File: src/rtl/ctrl_pkg.sv
// ctrl_pkg: control-bundle layout, encodings and stage bundles for
// the MIPS pipeline control path.
package ctrl_pkg;

  localparam int REG_W  = 5;
  localparam int CTRL_W = 10;

  localparam int B_REGDST   = 9;
  localparam int B_ALUSRC   = 8;
  localparam int B_MEMTOREG = 7;
  localparam int B_REGWRITE = 6;
  localparam int B_MEMREAD  = 5;
  localparam int B_MEMWRITE = 4;
  localparam int B_BRANCH   = 3;
  localparam int B_JUMP     = 2;

  localparam logic [1:0] ALUOP_ADD   = 2'b00;
  localparam logic [1:0] ALUOP_SUB   = 2'b01;
  localparam logic [1:0] ALUOP_FUNCT = 2'b10;

  localparam logic [5:0] OP_RTYPE = 6'd0;
  localparam logic [5:0] OP_J     = 6'd2;
  localparam logic [5:0] OP_BEQ   = 6'd4;
  localparam logic [5:0] OP_LW    = 6'd35;
  localparam logic [5:0] OP_SW    = 6'd43;

  localparam logic [1:0] PC_SEQ = 2'b00;
  localparam logic [1:0] PC_BR  = 2'b01;
  localparam logic [1:0] PC_JMP = 2'b10;

  localparam logic [1:0] FWD_RF  = 2'b00;
  localparam logic [1:0] FWD_WB  = 2'b01;
  localparam logic [1:0] FWD_MEM = 2'b10;

  typedef logic [REG_W-1:0] reg_t;

  typedef struct packed {
    logic       reg_dst;
    logic       alu_src;
    logic       memto_reg;
    logic       reg_write;
    logic       mem_read;
    logic       mem_write;
    logic       branch;
    logic       jump;
    logic [1:0] alu_op;
  } ctrl_t;

  typedef struct packed {
    ctrl_t ctrl;
    reg_t  rs;
    reg_t  rt;
    reg_t  wreg;
  } id_ex_t;

  typedef struct packed {
    logic branch;
    logic mem_read;
    logic mem_write;
    logic reg_write;
    logic memto_reg;
    reg_t wreg;
  } ex_mem_t;

  typedef struct packed {
    logic reg_write;
    logic memto_reg;
    reg_t wreg;
  } mem_wb_t;

  // $0 is hardwired, so it can never be a dependency
  function automatic logic reg_hit(input logic en,
                                   input reg_t w,
                                   input reg_t r);
    return en && (w != '0) && (w == r);
  endfunction

endpackage

File: src/rtl/ctrl_pipe_hazard.sv
// hazard_unit: combinational stall, flush, pc_src and forward select.
// CTRL_PIPE_FWD_EN selects forwarding instead of full RAW stalls.
module hazard_unit
  import ctrl_pkg::*;
(
  input  logic       id_jump_i,
  input  reg_t       id_rs_i,
  input  reg_t       id_rt_i,
  input  logic       ex_memread_i,
  input  logic       ex_regwrite_i,
  input  reg_t       ex_rs_i,
  input  reg_t       ex_rt_i,
  input  reg_t       ex_wreg_i,
  input  logic       mem_branch_i,
  input  logic       mem_zero_i,
  input  logic       mem_regwrite_i,
  input  reg_t       mem_wreg_i,
  input  logic       wb_regwrite_i,
  input  reg_t       wb_wreg_i,
  output logic       pc_hold_o,
  output logic       bubble_o,
  output logic       kill_o,
  output logic       if_flush_o,
  output logic [1:0] pc_src_o,
  output logic [1:0] fwd_a_o,
  output logic [1:0] fwd_b_o
);

  logic taken;
  logic load_use;
  logic raw;
  logic stall;
  logic jump_go;

  assign taken = mem_branch_i & mem_zero_i;

  assign load_use =
    reg_hit(ex_memread_i, ex_wreg_i, id_rs_i) |
    reg_hit(ex_memread_i, ex_wreg_i, id_rt_i);

`ifdef CTRL_PIPE_FWD_EN
  logic unused_raw;
  assign unused_raw = ex_regwrite_i;
  assign raw = 1'b0;

  assign fwd_a_o =
    reg_hit(mem_regwrite_i, mem_wreg_i, ex_rs_i) ? FWD_MEM :
    reg_hit(wb_regwrite_i, wb_wreg_i, ex_rs_i)   ? FWD_WB  :
                                                   FWD_RF;
  assign fwd_b_o =
    reg_hit(mem_regwrite_i, mem_wreg_i, ex_rt_i) ? FWD_MEM :
    reg_hit(wb_regwrite_i, wb_wreg_i, ex_rt_i)   ? FWD_WB  :
                                                   FWD_RF;
`else
  logic unused_fwd;
  assign unused_fwd = ^{ex_rs_i, ex_rt_i, wb_regwrite_i, wb_wreg_i};

  // WB needs no stall: the register file writes early in the cycle
  assign raw =
    reg_hit(ex_regwrite_i, ex_wreg_i, id_rs_i) |
    reg_hit(ex_regwrite_i, ex_wreg_i, id_rt_i) |
    reg_hit(mem_regwrite_i, mem_wreg_i, id_rs_i) |
    reg_hit(mem_regwrite_i, mem_wreg_i, id_rt_i);

  assign fwd_a_o = FWD_RF;
  assign fwd_b_o = FWD_RF;
`endif

  assign stall   = load_use | raw;
  assign jump_go = id_jump_i & ~stall & ~taken;

  assign pc_hold_o  = stall & ~taken;
  assign bubble_o   = stall | taken;
  assign kill_o     = taken;
  assign if_flush_o = taken | jump_go;

  always_comb begin
    pc_src_o = PC_SEQ;
    unique case (1'b1)
      taken:   pc_src_o = PC_BR;
      jump_go: pc_src_o = PC_JMP;
      default: ;
    endcase
  end

endmodule

File: src/rtl/ctrl_pipe.sv
// ctrl_pipe: ID/EX, EX/MEM and MEM/WB control carrier for the MIPS core.
// Define CTRL_PIPE_FWD_EN to build with operand forwarding.
module ctrl_pipe
  import ctrl_pkg::*;
(
  input  logic              clk,
  input  logic              rst,
  input  logic [CTRL_W-1:0] id_ctrl,
  input  logic [REG_W-1:0]  id_rs,
  input  logic [REG_W-1:0]  id_rt,
  input  logic [REG_W-1:0]  id_rd,
  input  logic              mem_zero,
  output logic [CTRL_W-1:0] ex_ctrl,
  output logic [REG_W-1:0]  ex_rs,
  output logic [REG_W-1:0]  ex_rt,
  output logic [REG_W-1:0]  ex_wreg,
  output logic              mem_memread,
  output logic              mem_memwrite,
  output logic              mem_regwrite,
  output logic              mem_memtoreg,
  output logic [REG_W-1:0]  mem_wreg,
  output logic              wb_regwrite,
  output logic              wb_memtoreg,
  output logic [REG_W-1:0]  wb_wreg,
  output logic              pc_hold,
  output logic              if_flush,
  output logic [1:0]        pc_src,
  output logic [1:0]        fwd_a,
  output logic [1:0]        fwd_b
);

  id_ex_t  idex_q, idex_d;
  ex_mem_t exmem_q, exmem_d;
  mem_wb_t memwb_q, memwb_d;
  logic    bubble;
  logic    kill;

  hazard_unit u_hazard (
    .id_jump_i      (id_ctrl[B_JUMP]),
    .id_rs_i        (id_rs),
    .id_rt_i        (id_rt),
    .ex_memread_i   (idex_q.ctrl.mem_read),
    .ex_regwrite_i  (idex_q.ctrl.reg_write),
    .ex_rs_i        (idex_q.rs),
    .ex_rt_i        (idex_q.rt),
    .ex_wreg_i      (idex_q.wreg),
    .mem_branch_i   (exmem_q.branch),
    .mem_zero_i     (mem_zero),
    .mem_regwrite_i (exmem_q.reg_write),
    .mem_wreg_i     (exmem_q.wreg),
    .wb_regwrite_i  (memwb_q.reg_write),
    .wb_wreg_i      (memwb_q.wreg),
    .pc_hold_o      (pc_hold),
    .bubble_o       (bubble),
    .kill_o         (kill),
    .if_flush_o     (if_flush),
    .pc_src_o       (pc_src),
    .fwd_a_o        (fwd_a),
    .fwd_b_o        (fwd_b)
  );

  always_comb begin
    idex_d = '0;
    if (!bubble) begin
      idex_d.ctrl = ctrl_t'(id_ctrl);
      idex_d.rs   = id_rs;
      idex_d.rt   = id_rt;
      idex_d.wreg = id_ctrl[B_REGDST] ? id_rd : id_rt;
    end
  end

  always_comb begin
    exmem_d = '0;
    if (!kill) begin
      exmem_d.branch    = idex_q.ctrl.branch;
      exmem_d.mem_read  = idex_q.ctrl.mem_read;
      exmem_d.mem_write = idex_q.ctrl.mem_write;
      exmem_d.reg_write = idex_q.ctrl.reg_write;
      exmem_d.memto_reg = idex_q.ctrl.memto_reg;
      exmem_d.wreg      = idex_q.wreg;
    end
  end

  always_comb begin
    memwb_d           = '0;
    memwb_d.reg_write = exmem_q.reg_write;
    memwb_d.memto_reg = exmem_q.memto_reg;
    memwb_d.wreg      = exmem_q.wreg;
  end

  always_ff @(posedge clk) begin
    if (rst) begin
      idex_q  <= '0;
      exmem_q <= '0;
      memwb_q <= '0;
    end else begin
      idex_q  <= idex_d;
      exmem_q <= exmem_d;
      memwb_q <= memwb_d;
    end
  end

  assign ex_ctrl      = idex_q.ctrl;
  assign ex_rs        = idex_q.rs;
  assign ex_rt        = idex_q.rt;
  assign ex_wreg      = idex_q.wreg;
  assign mem_memread  = exmem_q.mem_read;
  assign mem_memwrite = exmem_q.mem_write;
  assign mem_regwrite = exmem_q.reg_write;
  assign mem_memtoreg = exmem_q.memto_reg;
  assign mem_wreg     = exmem_q.wreg;
  assign wb_regwrite  = memwb_q.reg_write;
  assign wb_memtoreg  = memwb_q.memto_reg;
  assign wb_wreg      = memwb_q.wreg;

endmodule

File: config.mk
export PLATFORM = ihp-sg13g2
export DESIGN_NAME = ctrl_pipe
export DESIGN_NICKNAME = d
export VERILOG_FILES = /design/src/rtl/ctrl_pkg.sv /design/src/rtl/ctrl_pipe_hazard.sv /design/src/rtl/ctrl_pipe.sv
export SDC_FILE = /design/constraint.sdc
export NUM_CORES = 1
export LEC_CHECK = 0
export BUFFER_PORTS_ARGS = -buffer_cell sg13g2_buf_2
export CAP_MARGIN = 40
export CORE_MARGIN = 20
export CORE_UTILIZATION = 50
export CTS_CLUSTER_DIAMETER = 30
export DETAILED_ROUTE_END_ITERATION = 8
export PLACE_DENSITY = 0.85
export SETUP_SLACK_MARGIN = 0.5
export SLEW_MARGIN = 20
export SYNTH_ARGS = -nofsm -noshare
export SYNTH_HDL_FRONTEND = slang
export SYNTH_SLANG_ARGS = --single-unit
File: constraint.sdc
create_clock -name clk -period 1.9 [get_ports clk]
set_clock_uncertainty 0.15 [all_clocks]
set_input_delay 0.38 -clock clk [delete_from_list [all_inputs] [get_ports clk]]
set_output_delay 0.38 -clock clk [all_outputs]
set_load 0.01 [all_outputs]
==> impl_metrics.tcl <==
set metrics [dict create \
    tightest_slew_ns 0.358 \
    cp.arrival_ns 1.18 \
    r2r_start "mem_wreg[3]$_SDFF_PP0_" \
    hold_end "mem_memtoreg$_SDFF_PP0_" \
    fanout_violations 0 \
    vias_per_cell 4.70 \
    grt_max_degree 9 \
    tap_cells 0 \
    cts_sinks 42 \
    place_area_um2 4360 \
    grt_pass1_vias 1593 \
    fin_util_pct 72.5 \
    period_share_pct 90.1 \
    fp-row-count 21 \
    n_fill_cell 318 \
    syn_area_per_cell_um2 19.3 \
    dieArea_um2 15200 \
    clk_latency_ns 0.22 \
    cts_tree "built" \
    rr_worst_depth 9 \
    wl_metal2_um 4350 \
    worstHoldPathCells 1 \
    ys_top_cells_by_count "dfrbpq_1, nor3_1, nand2_1, xor2_1, nor2b_1" \
    max_stage_delay_ns 0.21 \
    ant_nets 0 \
    hold_viol_final 0 \
    area_growth_pct 37.6 \
    drtIter0Drc 45 \
    grt_pass1_wl_um 11100 \
    critPathMaxFanout 3 \
    ys_types 26 \
    hold_start "ex_ctrl[7]$_SDFF_PP0_" \
    post-synth-top-area-cell "dfrbpq_1" \
    cap_violations 0 \
    max_freq_ghz 0.584 \
    fp.dieH_um 123 \
    antenna_found_initial 0 \
    status "finished clean" \
    instances_no_fill 322 \
    yosysTopAreaCellShare_pct 59.6 \
    reg2reg_to "ex_rs[4]$_SDFF_PP0_" \
    die_w_um 123 \
    yosysSeqAreaShare_pct 59.6 \
    cts_max_path_buffers 2 \
    rsz0062_at_grt "true" \
    port_buffers 72 \
    gp_congestion 0.540 \
    cpMostUsedCell "buf_2" \
    setup_tns_ns 0 \
    netlist_instances 179 \
    ys_top_cells_by_area "dfrbpq_1, xor2_1, nor3_1" \
    initial_utilization_pct 52.7 \
    dp_cells 291 \
    core_area_um2 6550 \
    wl_metal4_um 56 \
    nets 346 \
    worstSetupPathType "input pin to primary output" \
    cp_top_family "simple AND/OR/NAND/NOR gates" \
    diodes 0 \
    path_cells "buf_2 > xor2_1 > nor3_1 > a22oi_1 > or3_2 > and3_1 > buf_2" \
    r2r_slack_ns 0.47 \
    wire_per_inst_um 22.7 \
    final_cell_area_um2 4750 \
    cts_made_buffers 9 \
    start_kind "input pin" \
    wl_metal3_um 2900 \
    maxSlewViolCount 0 \
    drc 0 \
    crit_buf_inv 2 \
    clk_pin_slew_worst_paths_ns 0.04 \
    layout-drive-gt1-share_pct 35.7 \
    slew_headroom_pct 85.7 \
    netlist_area_um2 3450 \
    first_pass_iters 4 \
    ys_seq_elements 42 \
    min_path_type "flop to flop" \
    dpl.hpwl_um 5840 \
    overflow 0 \
    grt_usage_pct 6.81 \
    hold_slack_ns 0.122 \
    worstPathRequired_ns 1.37 \
    yosysWarnings 1 \
    cts-hold-fix-buffers 0 \
    wl_um 7310 \
    leakagePower_nw 139 \
    htreeDepth 3 \
    root_buffer "buf_4" \
    cp-end-kind "primary output" \
    power_density_nw_per_um2 387 \
    cp-startpoint "id_rs[3]" \
    peakVddDrop_uv 3140 \
    yosysMostFrequentCell "dfrbpq_1" \
    io_pins 77 \
    finalSetupViolations 0 \
    cpMaxStageDelayCell "or3_2" \
    post-route-min-period_ns 1.71 \
    synthFlopType "dfrbpq_1" \
    vias 1514 \
]
## through the flow
step | power (mW) | setup WS [ns]
2_1_floorplan | 1.37 | 0.361
3_3_place_gp | 1.45 | 0.180
3_5_place_dp | 1.45 | 0.162
4_1_cts | 1.84 | 0.205
5_1_grt | 1.90 | 0.128
6_report | 1.84 | 0.188
## worst register-to-register path, stage by stage (launching register included)
cell      delay (ns)
dfrbpq_2        0.21
xor2_1          0.12
nor3_1          0.12
a22oi_1         0.12
buf_2           0.11
nor2_2          0.08
buf_2           0.12
buf_4           0.12
buf_4           0.12
nor3_1          0.05
## placed cells by master, fill, tap and decap left out, types with 2 or more instances in the layout
cell,n
buf_2,76
tiehi,42
dfrbpq_1,32
xor2_1,20
nand2_1,19
buf_1,18
nor3_1,17
buf_4,15
nor2b_1,12
and2_1,11
dfrbpq_2,10
inv_1,7
nor3_2,6
nor2_1,5
nor4_1,5
a21oi_1,5
tielo,4
nor4_2,3
a22oi_1,2
o21ai_1,2
or2_1,2
nor2_2,2
## final cells by class
cell class              count  area, µm²  area share (%)
flip-flops and latches     42       2080            43.7
multi-input cells         117       1240            26.2
repair buffers            101        931            19.6
tie cells                  46        334            7.02
clock buffers               9        131            2.75
clock inverters             6       32.7           0.687
inverters                   1       5.44           0.115
## kinds of logic after synthesis
family | count (synthesis) | synth area share [%]
buf+inv | 18 | 5.78
simple gates | 88 | 23.4
xor+xnor | 20 | 8.40
other cells | 2 | 0.420
compound gates | 9 | 2.47
flops | 42 | 59.6
## how the worst max path moves through the flow
| stage | endpoint | slack, ns | cells after the start |
|---|---|---|---|
| 2_1_floorplan | pc_src[1] | 0.36 | 6 |
| 3_3_place_gp | if_flush | 0.18 | 7 |
| 3_5_place_dp | if_flush | 0.16 | 7 |
| 4_1_cts | if_flush | 0.20 | 5 |
| 5_1_grt | if_flush | 0.13 | 5 |
| 6_report | if_flush | 0.19 | 7 |
## repair_timing
| item | 4_1_cts | 5_1_grt |
|---|---|---|
| pin swaps | 8 | 12 |
| gates resized for setup | 18 | 12 |
| setup endpoints to repair | 11 | 21 |
| setup buffers | 8 | 8 |
| endpoints found under the hold margin | 0 | 0 |
## sequential cells by signal, indices dropped and copies added, names as in the netlist, 5 cells and up
signal    flops
mem_wreg      5
ex_rt         5
wb_wreg       5
ex_wreg       5
ex_ctrl      10
ex_rs         5
## per-layer routing
layer / share of wire [%] / GRT usage (%) / vias up
Metal5: 0 / 0 / -
Metal4: 0.77 / 0 / 0
Metal3: 40 / 10.0 / 15
Metal2: 60 / 18.3 / 646
Metal1: - / - / 853
## report_power, final
part           switching, mW  internal (mW)
Sequential            0.0175           1.25
Clock                  0.201          0.184
Combinational         0.0960         0.0921
(Power assumes the default switching activity.)
